## config.mk

```make
export PLATFORM = asap7
export DESIGN_NAME = mem_access_ctrl_flat
export DESIGN_NICKNAME = d
export VERILOG_FILES = /design/src/rtl/mem_access_ctrl_pkg.sv /design/src/rtl/mem_access_ctrl_if.sv /design/src/rtl/mem_access_ctrl_wait_counter.sv /design/src/rtl/mem_access_ctrl.sv /design/src/flat_wrapper.sv
export SDC_FILE = /design/constraint.sdc
export NUM_CORES = 1
export LEC_CHECK = 0
export BUFFER_PORTS_ARGS = -buffer_cell BUFx4_ASAP7_75t_R
export CAP_MARGIN = 20
export CORE_MARGIN = 0.5
export CORE_UTILIZATION = 52
export CORNER = TC
export CTS_BUF_LIST = BUFx2_ASAP7_75t_R
export DETAILED_ROUTE_END_ITERATION = 8
export PLACE_DENSITY = 0.83
export SYNTH_ARGS = -nofsm -noshare
export SYNTH_HDL_FRONTEND = slang
export SYNTH_SLANG_ARGS = --single-unit
```

## constraint.sdc

```tcl
# times in ps, capacitances in fF
create_clock -name clk -period 285 [get_ports clk]
set_input_delay 28.5 -clock clk [delete_from_list [all_inputs] [get_ports clk]]
set_output_delay 28.5 -clock clk [all_outputs]
set_load 10 [all_outputs]
```

## src/rtl/mem_access_ctrl_pkg.sv

```systemverilog
// Shared processor definitions for the data-memory access controller:
// FSM encoding, bus widths and the default memory timeout.
package mem_access_ctrl_pkg;
   typedef enum logic [1:0] {
      IDLE = 2'd0,
      WAIT = 2'd1,
      DONE = 2'd2,
      ERR  = 2'd3
   } state_t;

   localparam int DATA_W          = 16;
   localparam int CNT_W           = 8;
   localparam int DEFAULT_TIMEOUT = 16;
endpackage

```

## src/rtl/mem_access_ctrl_if.sv

```systemverilog
// Data-memory request/response bus: one-cycle request strobe out, one-cycle completion strobe back.
// master = access controller, slave = data memory.
interface mem_access_ctrl_if;
   import mem_access_ctrl_pkg::*;

   logic              memEn;
   logic              memWr;
   logic [DATA_W-1:0] memAddr;
   logic [DATA_W-1:0] memWrData;
   logic              memDone;
   logic [DATA_W-1:0] memRdData;

   modport master (output memEn, memWr, memAddr, memWrData, input memDone, memRdData);
   modport slave  (input memEn, memWr, memAddr, memWrData, output memDone, memRdData);
endinterface

```

## src/rtl/mem_access_ctrl_wait_counter.sv

```systemverilog
// Register cell with synchronous reset and load enable, and the 8-bit memory wait counter built from it.
// Counter: clear has priority over enable; both take effect at the next rising edge.
module dff #(
   parameter int W = 1
) (
   input  logic         clk,
   input  logic         rst,
   input  logic         en,
   input  logic [W-1:0] d,
   output logic [W-1:0] q
);
   always_ff @(posedge clk) begin
      if (rst)     q <= '0;
      else if (en) q <= d;
   end
endmodule

module wait_counter
   import mem_access_ctrl_pkg::*;
(
   input  logic             clk,
   input  logic             rst,
   input  logic             clr,
   input  logic             en,
   output logic [CNT_W-1:0] count
);
   logic [CNT_W-1:0] countNext;
   logic             load;

   assign load      = clr | en;
   assign countNext = clr ? '0 : count + 1'b1;

   dff #(.W(CNT_W)) uCount (.clk(clk), .rst(rst), .en(load), .d(countNext), .q(count));
endmodule

```

## src/rtl/mem_access_ctrl.sv

```systemverilog
// EX/MEM data-memory access controller: issues one request, stalls the pipeline until completion,
// releases for one DONE cycle; misalignment or timeout lands in a sticky ERR state.
module mem_access_ctrl
   import mem_access_ctrl_pkg::*;
#(
   parameter int TIMEOUT = DEFAULT_TIMEOUT
) (
   input  logic              clk,
   input  logic              rst,
   input  logic              memRead,
   input  logic              memWrite,
   input  logic [DATA_W-1:0] ALURes,
   input  logic [DATA_W-1:0] readData2,
   output logic [DATA_W-1:0] readDataOut,
   output logic              stall,
   output logic              err,
   mem_access_ctrl_if.master mem
);
   state_t            state;
   state_t            nextState;
   logic [CNT_W-1:0]  waitCnt;
   logic              cntClr;
   logic              cntEn;
   logic              issue;
   logic              capture;
   logic              memEnC;
   logic              memWrQ;
   logic [DATA_W-1:0] memAddrQ;
   logic [DATA_W-1:0] memWrDataQ;
   logic              req;

   assign req = memRead | memWrite;

   always_ff @(posedge clk) begin
      if (rst) state <= IDLE;
      else     state <= nextState;
   end

   always_comb begin
      nextState = state;
      memEnC    = 1'b0;
      stall     = 1'b0;
      issue     = 1'b0;
      capture   = 1'b0;
      cntClr    = 1'b0;
      cntEn     = 1'b0;
      case (state)
         IDLE: begin
            if (req) begin
               stall = 1'b1;
               if (ALURes[0]) begin
                  nextState = ERR;
               end else begin
                  memEnC    = 1'b1;
                  issue     = 1'b1;
                  nextState = WAIT;
               end
            end
         end
         WAIT: begin
            stall = 1'b1;
            if (mem.memDone) begin
               // Stores leave the last load result in place.
               capture   = ~memWrQ;
               cntClr    = 1'b1;
               nextState = DONE;
            end else if (waitCnt == CNT_W'(TIMEOUT - 1)) begin
               cntClr    = 1'b1;
               nextState = ERR;
            end else begin
               cntEn = 1'b1;
            end
         end
         DONE: nextState = IDLE;
         ERR:  stall = 1'b1;
      endcase
      if (rst) begin
         memEnC  = 1'b0;
         stall   = 1'b0;
         issue   = 1'b0;
         capture = 1'b0;
      end
   end

   // Write wins when both load and store are requested.
   dff #(.W(1))      uMemWr     (.clk(clk), .rst(rst), .en(issue),   .d(memWrite),      .q(memWrQ));
   dff #(.W(DATA_W)) uMemAddr   (.clk(clk), .rst(rst), .en(issue),   .d(ALURes),        .q(memAddrQ));
   dff #(.W(DATA_W)) uMemWrData (.clk(clk), .rst(rst), .en(issue),   .d(readData2),     .q(memWrDataQ));
   dff #(.W(DATA_W)) uRdData    (.clk(clk), .rst(rst), .en(capture), .d(mem.memRdData), .q(readDataOut));
   dff #(.W(1))      uErr       (.clk(clk), .rst(rst), .en(nextState == ERR), .d(1'b1), .q(err));

   wait_counter uWaitCnt (.clk(clk), .rst(rst), .clr(cntClr), .en(cntEn), .count(waitCnt));

   assign mem.memEn     = memEnC;
   assign mem.memWr     = memWrQ;
   assign mem.memAddr   = memAddrQ;
   assign mem.memWrData = memWrDataQ;
endmodule

```

## src/flat_wrapper.sv

```systemverilog
// flat-port wrapper written by rule: the top's interface ports become plain ports
module mem_access_ctrl_flat import mem_access_ctrl_pkg::*;
#(
   parameter int TIMEOUT = DEFAULT_TIMEOUT
)
  (clk, rst, memRead, memWrite, ALURes, readData2, readDataOut, stall, err, mem_memEn, mem_memWr, mem_memAddr, mem_memWrData, mem_memDone, mem_memRdData);
  mem_access_ctrl_if mem_i ();
  input  logic clk;
  input  logic rst;
  input  logic memRead;
  input  logic memWrite;
  input  logic [DATA_W-1:0] ALURes;
  input  logic [DATA_W-1:0] readData2;
  output logic [DATA_W-1:0] readDataOut;
  output logic stall;
  output logic err;
  output wire logic [$bits(mem_i.memEn)-1:0] mem_memEn;
  output wire logic [$bits(mem_i.memWr)-1:0] mem_memWr;
  output wire logic [$bits(mem_i.memAddr)-1:0] mem_memAddr;
  output wire logic [$bits(mem_i.memWrData)-1:0] mem_memWrData;
  input wire logic [$bits(mem_i.memDone)-1:0] mem_memDone;
  input wire logic [$bits(mem_i.memRdData)-1:0] mem_memRdData;
  assign mem_memEn = mem_i.memEn;
  assign mem_memWr = mem_i.memWr;
  assign mem_memAddr = mem_i.memAddr;
  assign mem_memWrData = mem_i.memWrData;
  assign mem_i.memDone = mem_memDone;
  assign mem_i.memRdData = mem_memRdData;
  mem_access_ctrl #(.TIMEOUT(TIMEOUT)) u_core (.clk(clk), .rst(rst), .memRead(memRead), .memWrite(memWrite), .ALURes(ALURes), .readData2(readData2), .readDataOut(readDataOut), .stall(stall), .err(err), .mem(mem_i));
endmodule
```

# Word-level counts from Yosys, hierarchy flattened
# Cells that the tools add are included.
[totals]
regBits = 60
word_cells = 40
inputBits = 53
[classes]
add_sub_neg = 1
reduce_logical = 2
bitwise = 3
n_mux = 22
n_eq_ne = 5
[op_table]
columns = ["op", "count"]
rows = [
  ["2-to-1 mux 1 bit", 15],
  ["adder 8 x 1 -> 8 bit, second input constant", 1],
  ["equality test 8 x 4 -> 1 bit, second input constant", 1],
  ["2-to-1 mux 2 bit", 4],
  ["2-to-1 mux 8 bit", 1],
  ["equality test 2 bit, second input constant", 3],
  ["case mux 2 bit (3 select lines)", 1],
  ["equality test 2 x 1 -> 1 bit, second input constant", 1],
  ["logical NOT 2 bit", 1],
  ["bitwise OR 1 bit", 2],
  ["case mux 1 bit (2 select lines)", 1],
  ["OR reduction 2 bit", 1],
  ["inverter 1 bit", 1],
]

# Logic depth before layout (Yosys ltp)
# Gate-level depths: netlist (run 1).
[logic_depth]
depth_word = 5
ltp_mapped = 7
ltp_nobuf = 5

# Modules after synthesis
# From an unflattened synthesis (run 1), not the netlist that was laid out.
[hier_totals]
cells_unflattened = 360
area_unflattened_um2 = 44.382
[modules_own_cells]
columns = ["module", "area_per_inst_um2", "seq_area_each_um2", "cells_each", "instances"]
rows = [
  ["dff (u_core.uMemAddr ...)", 10.702, 4.666, 85, 3],
  ["dff (u_core.uWaitCnt.uCount)", 5.409, 2.333, 42, 1],
  ["wait_counter", 2.858, 0.000, 26, 1],
  ["mem_access_ctrl", 2.756, 0.583, 27, 1],
  ["dff (u_core.uErr ...)", 0.627, 0.292, 5, 2],
]

# Worst setup path before layout (run 1)
# OpenSTA, ideal clock, no wires.
[synth_timing]
kind = "reg-to-reg"
from = "register u_core.state[1]"
to = "register u_core.uMemWrData.q[0]"
n_path_buf = 2
slack_ps = 39.1
setup_ps = 18.0
stages_incl_launch_ff = 8
arrival_ps = 227.9
cell_sequence = "DFFHQNx1 -> BUFx6f -> OAI21x1 -> OR4x2 -> INVx4 -> BUFx12f -> AO21x1 -> OA21x2"
[synth_via]
elab_chain_cells = 3
[synth_rtl]
columns = ["item", "line_no", "rtl"]
rows = [
  ["from (decl)", "mem_access_ctrl.sv:19", "state_t state;"],
  ["from (signal assigned)", "mem_access_ctrl.sv:36", "else state <= nextState;"],
  ["logical NOT 2 bit", "--", ""],
  ["2-to-1 mux 1 bit (2 in series)", "--", ""],
  ["via mem_memEn", "flat_wrapper.sv:17", "output wire logic [$bits(mem_i.memEn)-1:0] mem_memEn;"],
  ["to (signal assigned)", "mem_access_ctrl_wait_counter.sv:13", "if (rst) q <= '0;"],
  ["to (signal assigned)", "mem_access_ctrl_wait_counter.sv:14", "else if (en) q <= d;"],
  ["to (decl)", "mem_access_ctrl_wait_counter.sv:10", "output logic [W-1:0] q"],
]
# The timed path passes the listed nets, and every way through them passes these cells.
# A chain may end at the register's enable or synchronous reset.

# Worst setup path in the final report (run 1)
[layout_timing]
from = "register u_core.state[1]"
to = "output port mem_memEn"
[layout_via]
elab_chain_cells = 3
[layout_rtl]
columns = ["item", "line_no", "rtl"]
rows = [
  ["logical NOT 2 bit", "mem_access_ctrl.sv:47", "case (state)"],
  ["2-to-1 mux 1 bit", "mem_access_ctrl.sv:47", ""],
  ["2-to-1 mux 1 bit", "mem_access_ctrl.sv:77", "if (rst) begin"],
  ["to (decl)", "flat_wrapper.sv:17", ""],
]
# No other way between the ends.

==> results of run 1 <==
## cell families after synthesis
kind of cell / after synthesis / share of synthesized area (%)
AOI/OAI and AO/OA: 94 / 25.6
xor gates and xnor gates: 2 / 0.880
buffers and inverters: 73 / 11.7
DFF: 60 / 48.0
and+or+nand+nor: 40 / 13.8
## through the flow
step                      hold WS [ps]  power [mW]  area, um2  instances
after detailed placement          55.1       0.511       47.6        422
final                             4.59       0.646       52.7        491
after floorplan                   36.7       0.452       36.4        269
after global placement            55.4       0.510       47.6        422
after CTS                         1.39       0.646       52.5        489
after global routing             0.118       0.661       52.7        491
## state kept, by name, indices dropped and copies added, names as in the netlist
signal / count
u_core.uMemAddr.q: 16
u_core.uWaitCnt.uCount.q: 8
u_core.uMemWrData.q: 16
u_core.state: 2
u_core.uRdData.q: 16
u_core.uMemWr.q: 1
u_core.uErr.q: 1
## repair_timing
| action | in CTS | in global routing |
|---|---|---|
| hold buffers | 49 | 0 |
| setup buffers | 1 | 2 |
| hold endpoints to repair | 49 | 0 |
| setup endpoints to repair | 1 | 1 |
| pin swaps | 1 | 1 |
| resized for setup | 3 | 1 |
| cloned | 1 | 0 |
## layout make-up
| cell class | instances | area (um2) | share of cell area, % |
|---|---|---|---|
| Clock buffer | 9 | 0.656 | 1.24 |
| Clock inverter | 7 | 0.452 | 0.857 |
| Inverter | 56 | 2.55 | 4.84 |
| Multi-Input combinational cell | 136 | 14.7 | 27.8 |
| Sequential cell | 60 | 17.5 | 33.2 |
| Tap cell | 60 | 1.75 | 3.32 |
| Timing Repair Buffer | 162 | 15.1 | 28.6 |
| Timing Repair inverter | 1 | 0.0875 | 0.166 |
## worst max-delay path, stage by stage, from the launching register on
cell and delay (ps):
DFFHQNx1 62, OAI21x1 22, OR4x2 58, INVx6 14, BUFx6f 24
## path summary, 6_finish.rpt
kind | from | end | slack [ps] | cells after the start
max | u_core.state[1] | mem_memEn | 16 | 4
min | rst | u_core.state[0] | 5 | 3
max reg2reg | u_core.state[1] | u_core.uMemAddr.q[14] | 26 | 5
min reg2reg | u_core.uMemAddr.q[0] | u_core.uMemAddr.q[0] | 59 | 2
## power by group through the flow
| stage | registers [mW] | clock network, mW | logic [mW] |
|---|---|---|---|
| finish | 0.291 | 0.132 | 0.223 |
| global route | 0.292 | 0.140 | 0.230 |
| CTS | 0.291 | 0.133 | 0.222 |
| detailed placement | 0.302 | 0 | 0.209 |
| global placement | 0.301 | 0 | 0.208 |
| floorplan | 0.300 | 0 | 0.152 |
## cells in the mapped netlist, types with 2 or more instances
| cell | n |
|---|---|
| AOI211x1 | 2 |
| BUFx2 | 10 |
| INVx1 | 54 |
| BUFx6f | 3 |
| NOR3x1 | 16 |
| AO21x1 | 49 |
| OA21x2 | 32 |
| OR3x1 | 3 |
| DFFHQNx1 | 60 |
| OAI21x1 | 4 |
| AO22x1 | 2 |
| AND3x1 | 7 |
| NAND2x1 | 2 |
| OR4x2 | 2 |
| BUFx4f | 2 |
| AND2x2 | 3 |
| OA211x2 | 3 |
## metal layers
| metal | global-route usage [%] | vias up | routed length (um) |
|---|---|---|---|
| M1 | - | 1196 | - |
| M2 | 22.9 | 1453 | 263 |
| M3 | 21.9 | 189 | 365 |
| M4 | 4.23 | 63 | 76 |
| M5 | 4.75 | 0 | 35 |
| M6 | 0 | 0 | 0 |
| M7 | 0 | - | 0 |
==> run_results.csv, run 1 <==
group,metric,value,unit
sta,period_share,94.4,%
critical_path,path_class,"flip-flop to primary output",
yosys,synth_top_cell_by_area,"DFFHQNx1",
yosys,synthDistinctLibCells,32,
drt,drt-total-wl,740,um
yosys,ys_top_cells_by_area,"DFFHQNx1 (48%), AO21x1 (12%), OA21x2 (9.0%), NOR3x1 (7.0%), INVx1 (6.5%)",
yosys,synth_seq_area_share,48.0,%
floorplanning,core.rowCount,30,
worst_hold_path,hp-class,"input pin to flip-flop",
yosys,ys_warn_count,1,
finish,layout_common_cells,"BUFx4 (103), DFFHQNx1 (60), BUFx2 (58)",
critical_path,cp.arrival,241,ps
critical_path,endpoint_kind,"primary output",
sta,maxSlewHeadroom,72.2,%
sta,fin_crit,269,ps
sta,slew_violations,0,
sta,tightest_slew,88.9,ps
critical_path,start_kind,"flip-flop",
clock_tree,cts_inserted_buffers,9,
drt,drc_errors,0,
status,outcome,"finished clean",
grt,track_usage,11.0,%
drt,vias_per_cell,5.91,
clock_tree,cts_tree,"done",
yosys,syn_inst,269,
floorplanning,dieWidth,9.37,um
power_and_ir_drop,internal_power,0.415,mW
placement,preCtsSetupSlack,36.2,ps
power_and_ir_drop,switchingPower,0.231,mW
sta,fin_ws,16.0,ps
power_and_ir_drop,ir_drop,0.00322,V
finish,mostFrequentLayoutCell,"BUFx4",
placement,io_buffers,104,
power_and_ir_drop,power_frac_comb,34.5,%
critical_path,cp_max_fo,6,
grt,grt_pass1_wl,1230,um
drt,wl_per_cell,1.51,um
floorplanning,initial_core_util,54.1,%
power_and_ir_drop,p_leak,52.1,nW
sta,fmax,3720,MHz
clock_tree,clk_pin_slew,28,ps
drt,firstDrtPassIters,4,
drt,final_antenna_net_count,0,
drt,via_count,2901,
yosys,syn_nets,322,
job,cap_violations,0,
placement,place_congestion,0.532,
critical_path,worstPathRequired,257,ps
clock_tree,cts.sinks,60,
yosys,avgSynthCellArea,0.135,um2
floorplanning,die_h,9.37,um
finish,fill_cells,321,
clock_tree,cts_max_path_buffers,2,
yosys,syn-cell-area,36.4,um2
floorplanning,pin_count,105,
clock_tree,root_buffer,"BUFx2",
finish,final_util,78.3,%
yosys,synth.ff_latch_count,60,
sta,final.setup.tns,0,ps
clock_tree,clk_latency,63,ps
grt,grt_pass1_vias,2897,
yosys,async_reset_ff_share,0,%
power_and_ir_drop,pwr_density_cell,12200,nW/um2
finish,drive_gt1_share,52.4,%
finish,synthToLayoutAreaGrowth,44.7,%
sta,finalHoldViolCount,0,
floorplanning,core_area,67.4,um2
floorplanning,die-area,87.8,um2
finish,finish.net_count,479,
power_and_ir_drop,clkPwrFrac,20.5,%
sta,final-setup-viol-count,0,
placement,hpwl,499,um
yosys,synthDominantCellAreaShare,48.0,%
drt,drt_iter0_markers,80,
grt,grt_max_degree,37,
clock_tree,h-tree-depth,3,
grt,grt_remaining_overflow,0,
power_and_ir_drop,p_seq_share,45.0,%
yosys,synth_flop_cell,"DFFHQNx1",
power_and_ir_drop,p_sw_share,35.8,%
sta,rsz0062_at_grt,"false",
sta,clock_skew,7.19,ps
finish,diodes,0,
Power figures use the tool's default switching activity.
==> inputs of run 2 (changes only) <==
--- a/config.mk
+++ b/config.mk
@@ -8,11 +8,11 @@
 export BUFFER_PORTS_ARGS = -buffer_cell BUFx4_ASAP7_75t_R
 export CAP_MARGIN = 20
 export CORE_MARGIN = 0.5
-export CORE_UTILIZATION = 52
+export CORE_UTILIZATION = 56
 export CORNER = TC
 export CTS_BUF_LIST = BUFx2_ASAP7_75t_R
 export DETAILED_ROUTE_END_ITERATION = 8
-export PLACE_DENSITY = 0.83
+export PLACE_DENSITY = 0.89
 export SYNTH_ARGS = -nofsm -noshare
 export SYNTH_HDL_FRONTEND = slang
 export SYNTH_SLANG_ARGS = --single-unit
==> constraint.sdc (replaced) <==
# times in ps, capacitances in fF
create_clock -name clk -period 330 [get_ports clk]
set_input_delay 33 -clock clk [delete_from_list [all_inputs] [get_ports clk]]
set_output_delay 33 -clock clk [all_outputs]
set_load 10 [all_outputs]
==> run 2 against run 1 <==
  * Count of clock-buffer cells in the layout is 2 higher
  * Clock skew is 1.0 ps lower
  * Setup slack worse by 0.42 ps
  * First-iteration DRC count is 38% lower
  * Critical endpoint unchanged
==> run_results.csv, run 2 (synthesis results as in run 1) <==
group,metric,value,unit
sta,tightest_slew,156,ps
critical_path,worstPathRequired,297,ps
floorplanning,dieWidth,9.07,um
drt,drt-total-wl,779,um
critical_path,cp_slowest_cell,"DFFHQNx2",
grt,grt_pass1_vias,2859,
power_and_ir_drop,p_leak,51.0,nW
clock_tree,root_buffer,"BUFx2",
critical_path,cp.arrival,281,ps
drt,vias_per_cell,6.03,
placement,io_buffers,104,
floorplanning,initial_core_util,58.2,%
sta,final.setup.tns,0,ps
floorplanning,core_area,62.6,um2
power_and_ir_drop,pwr_density_cell,10700,nW/um2
clock_tree,cts_max_path_buffers,2,
finish,drive_gt1_share,52.0,%
worst_hold_path,holdCritStartpoint,"mem_memRdData[14]",
sta,fin_crit,314,ps
critical_path,r2r_slack,59,ps
clock_tree,cts_inserted_buffers,9,
worst_hold_path,hp-class,"input pin to flip-flop",
drt,drt_iter0_markers,50,
sta,maxSlewHeadroom,51.3,%
critical_path,path_cells,"OAI21x1, OR4x2, INVx5, BUFx4f",
finish,mostFrequentLayoutCell,"BUFx4",
status,outcome,"finished clean",
placement,hpwl,496,um
power_and_ir_drop,p_sw_share,35.4,%
grt,grt_max_degree,37,
drt,firstDrtPassIters,2,
critical_path,reg2reg_to,"u_core.uRdData.q[15]",
drt,wl_per_cell,1.61,um
floorplanning,core.rowCount,29,
clock_tree,cts.sinks,60,
critical_path,r2r-start,"u_core.state[1]",
critical_path,cp_max_fo,33,
finish,reg_top3,"u_core.uMemAddr.q x16, u_core.uMemWrData.q x16, u_core.uRdData.q x16",
drt,final_antenna_net_count,0,
clock_tree,clk_pin_slew,33,ps
sta,final-setup-viol-count,0,
sta,slew_violations,0,
finish,layout_common_cells,"BUFx4 (103), BUFx2 (59), DFFHQNx1 (59)",
floorplanning,pin_count,105,
drt,drc_errors,0,
power_and_ir_drop,clkPwrFrac,20.8,%
floorplanning,die_h,9.07,um
sta,rsz0062_at_grt,"false",
power_and_ir_drop,power_frac_comb,34.2,%
critical_path,path_class,"flip-flop to primary output",
sta,clock_skew,6.20,ps
critical_path,ff2ff_path_depth,4,
sta,fin_ws,15.6,ps
grt,track_usage,12.3,%
clock_tree,cts_tree,"done",
drt,via_count,2911,
finish,diodes,0,
critical_path,start_kind,"flip-flop",
clock_tree,h-tree-depth,3,
sta,finalHoldViolCount,0,
finish,finish.net_count,473,
power_and_ir_drop,ir_drop,0.00278,V
worst_hold_path,holdPathEnd,"u_core.uRdData.q[14]",
power_and_ir_drop,p_total,0.559,mW
power_and_ir_drop,p_seq_share,45.0,%
grt,grt_remaining_overflow,0,
power_and_ir_drop,switchingPower,0.198,mW
grt,grt_pass1_wl,1240,um
sta,period_share,95.3,%
finish,synthToLayoutAreaGrowth,43.0,%
power_and_ir_drop,internal_power,0.361,mW
critical_path,endpoint_kind,"primary output",
sta,fmax,3180,MHz
critical_path,worst_path_largest_cell_delay,71,ps
floorplanning,die-area,82.2,um2
worst_hold_path,whs_path_depth,3,
finish,final_util,83.3,%
placement,preCtsSetupSlack,35.7,ps
clock_tree,clk_latency,61,ps
job,cap_violations,0,
placement,place_congestion,0.518,
## run 2: cell count changes in the layout (fill, tap and decap cells not counted), sizes merged
cell  delta
BUF      -3
INV      -3
## run 2: metrics by stage
stage | instance area [um2] | hold WS (ps) | std cells
after floorplan | 36.4 | 41.2 | 269
after global placement | 47.3 | 59.3 | 417
after detailed placement | 47.3 | 60.5 | 417
after CTS | 51.8 | 0.689 | 480
after global routing | 52.1 | 7.88 | 483
final | 52.1 | 11.8 | 483
## run 2: critical path, delay by kind of cell, from the launching register on
family | cells | cell delay (ps)
compound gates | 1 | 23
buf+inv | 2 | 65
flops | 1 | 71
simple gates | 1 | 56
## run 2: power groups by stage
| stage | Combinational (mW) | Sequential, mW | Clock, mW |
|---|---|---|---|
| after floorplan | 0.131 | 0.259 | 0 |
| after global placement | 0.178 | 0.261 | 0 |
| after detailed placement | 0.179 | 0.261 | 0 |
| after CTS | 0.189 | 0.252 | 0.116 |
| after global routing | 0.197 | 0.253 | 0.123 |
| final | 0.191 | 0.252 | 0.116 |
## run 2: what timing repair did
action,CTS,global route
hold buffers,47,1
endpoints found under the hold margin,47,1
resized for setup,2,1
setup buffers,0,2
endpoints found under the setup margin,1,1
cloned,0,0
## run 2: layout make-up
cell class | instances | area (um2)
Fill cell | 259 | 10.5
Multi-Input combinational cell | 136 | 14.7
Inverter | 56 | 2.54
Timing Repair Buffer | 157 | 14.6
Tap cell | 58 | 1.69
Clock inverter | 5 | 0.335
Sequential cell | 60 | 17.5
Clock buffer | 11 | 0.802
## run 2: layer usage
metal	track usage, %	wire length [um]	share of wire, %	up-vias
M7	0	0	0	-
M2	25.4	272	35	1468
M3	25.7	391	50	196
M4	3.63	69	8.9	63
M6	0	0	0	0
M1	-	-	-	1184
M5	5.13	45	5.8	0
## run 2: worst max path at each step
stage / from / end / slack [ps] / cells after the start
global placement: rst / u_core.uRdData.q[14] / 43 / 5
global route: u_core.state[1] / mem_memEn / 3 / 4
detailed placement: rst / u_core.uRdData.q[15] / 36 / 5
finish: u_core.state[1] / mem_memEn / 16 / 4
floorplan: u_core.state[1] / u_core.uMemWrData.q[0] / 84 / 7
CTS: u_core.state[1] / mem_memEn / 0.6 / 4
==> inputs of run 3 (changes only) <==
--- a/config.mk
+++ b/config.mk
@@ -11,8 +11,10 @@
 export CORE_UTILIZATION = 56
 export CORNER = TC
 export CTS_BUF_LIST = BUFx2_ASAP7_75t_R
+export CTS_CLUSTER_SIZE = 30
 export DETAILED_ROUTE_END_ITERATION = 8
 export PLACE_DENSITY = 0.89
+export SETUP_SLACK_MARGIN = 30.0
 export SYNTH_ARGS = -nofsm -noshare
 export SYNTH_HDL_FRONTEND = slang
 export SYNTH_SLANG_ARGS = --single-unit
==> run 3 against run 2 <==
  * Power increased by 0.28%
  * Largest cell class unchanged
  * Sequential power about the same
  * Critical path depth unchanged
  * Critical path type unchanged
==> run_results.csv, run 3 (synthesis results as in run 1) <==
group,metric,value,unit
placement,placed_area,47.3,um2
sta,tightest_slew,155,ps
critical_path,cp.arrival,244,ps
floorplanning,core.rowCount,29,
placement,place_congestion,0.518,
critical_path,path_class,"flip-flop to primary output",
clock_tree,cts_inserted_buffers,9,
power_and_ir_drop,p_sw_share,35.5,%
grt,grt_pass1_wl,1300,um
sta,period_share,84.0,%
power_and_ir_drop,internal_power,0.361,mW
finish,finalInstanceArea,52.3,um2
critical_path,cp_max_fo,4,
sta,finalHoldViolCount,0,
critical_path,worstPathRequired,297,ps
grt,grt_pass1_vias,2928,
clock_tree,cts.sinks,60,
floorplanning,core_area,62.6,um2
sta,maxSlewHeadroom,51.6,%
placement,hpwl,496,um
floorplanning,die_h,9.07,um
clock_tree,cts_max_path_buffers,2,
placement,io_buffers,104,
critical_path,start_kind,"flip-flop",
clock_tree,root_buffer,"BUFx2",
grt,grt_remaining_overflow,0,
grt,grt_max_degree,37,
power_and_ir_drop,clkPwrFrac,20.7,%
sta,fmax,3610,MHz
drt,drt_iter0_markers,66,
critical_path,r2r_slack,58,ps
floorplanning,die-area,82.2,um2
sta,final.setup.tns,0,ps
finish,drive_gt1_share,52.2,%
floorplanning,dieWidth,9.07,um
drt,final_antenna_net_count,0,
drt,wl_per_cell,1.70,um
power_and_ir_drop,pwr_density_cell,10700,nW/um2
drt,firstDrtPassIters,4,
power_and_ir_drop,ir_drop,0.00266,V
finish,instances_no_fill,485,
finish,synthToLayoutAreaGrowth,43.6,%
drt,drt-total-wl,826,um
grt,track_usage,13.1,%
finish,mostFrequentLayoutCell,"BUFx4",
sta,clock_skew,6.59,ps
power_and_ir_drop,p_leak,51.5,nW
clock_tree,clk_latency,62,ps
drt,vias_per_cell,6.12,
finish,finish.net_count,475,
sta,rsz0062_at_grt,"false",
finish,reg_top3,"u_core.uMemAddr.q x16, u_core.uMemWrData.q x16, u_core.uRdData.q x16",
clock_tree,cts_tree,"done",
finish,layout_common_cells,"BUFx4 (103), BUFx2 (59), DFFHQNx1 (59)",
power_and_ir_drop,switchingPower,0.199,mW
drt,drc_errors,0,
status,outcome,"finished clean",
critical_path,ff2ff_path_depth,4,
worst_hold_path,whs_path_depth,3,
critical_path,endpoint_kind,"primary output",
placement,preCtsSetupSlack,35.7,ps
floorplanning,pin_count,105,
worst_hold_path,hp-class,"input pin to flip-flop",
job,cap_violations,0,
power_and_ir_drop,p_seq_share,44.9,%
placement,dp.cells,417,
floorplanning,initial_core_util,58.2,%
sta,fin_crit,277,ps
clock_tree,clk_pin_slew,34,ps
sta,final-setup-viol-count,0,
clock_tree,h-tree-depth,3,
sta,fin_ws,52.9,ps
finish,diodes,0,
drt,via_count,2966,
sta,slew_violations,0,
power_and_ir_drop,power_frac_comb,34.4,%
==> run 3: cell count changes in the layout (fill, tap and decap cells not counted) <==
cell,delta
BUFx3,+1
BUFx4f,-1
BUFx6f,+1
INVx4,+1
INVx5,-1
INVx6,+1
==> run 3: path summary, 6_finish.rpt <==
check / end / startpoint
worst min register to register: u_core.uMemAddr.q[0] / u_core.uMemAddr.q[0]
worst max-delay path: mem_memEn / u_core.state[1]
worst max register to register: u_core.uRdData.q[15] / u_core.state[1]
worst min-delay path: u_core.uRdData.q[2] / mem_memRdData[2]
==> run 3: power by group through the flow <==
stage               clock network [mW]  registers (mW)  logic, mW
global route                     0.124           0.252      0.199
detailed placement                   0           0.261      0.179
global placement                     0           0.261      0.178
CTS                              0.116           0.251      0.191
finish                           0.116           0.252      0.193
floorplan                            0           0.259      0.131
==> run 3: area by class of cell <==
| type | instances | area [um2] |
|---|---|---|
| flip-flops and latches | 60 | 17.5 |
| repair buffers | 158 | 14.7 |
| multi-input cells | 136 | 14.7 |
| fillers | 254 | 10.2 |
| inverters | 56 | 2.55 |
| well taps | 58 | 1.69 |
| clock buffers | 11 | 0.802 |
| clock inverters | 5 | 0.335 |
| repair inverters | 1 | 0.0875 |
==> run 3: repair_timing <==
item | CTS | global route
endpoints found under the hold margin | 47 | 1
hold buffers | 47 | 1
gates cloned | 1 | 0
resized for setup | 4 | 1
pin swaps | 1 | 1
endpoints found under the setup margin | 1 | 1
setup buffers | 1 | 2
==> run 3: layer usage <==
metal / vias up / global-route usage [%] / wire length (um)
M7: - / 0 / 0
M6: 0 / 0 / 0
M5: 0 / 5.19 / 43
M4: 64 / 3.58 / 79
M3: 209 / 27.7 / 422
M2: 1505 / 27.1 / 280
M1: 1188 / - / -
==> run 3: worst max-delay path: stages (launching register included) <==
cell and delay (ps):
DFFHQNx2 66, OAI21x1 20, OR4x2 59, INVx6 13, BUFx6f 23
==> run 3: through the flow <==
stage          power [mW]  hold slack (ps)  utilization [%]
2_1_floorplan       0.390             41.2                -
3_3_place_gp        0.439             59.3             75.5
3_5_place_dp        0.440             60.5             75.5
4_1_cts             0.559            0.689             83.2
5_1_grt             0.575             7.41             83.6
6_report            0.561             11.2             83.6
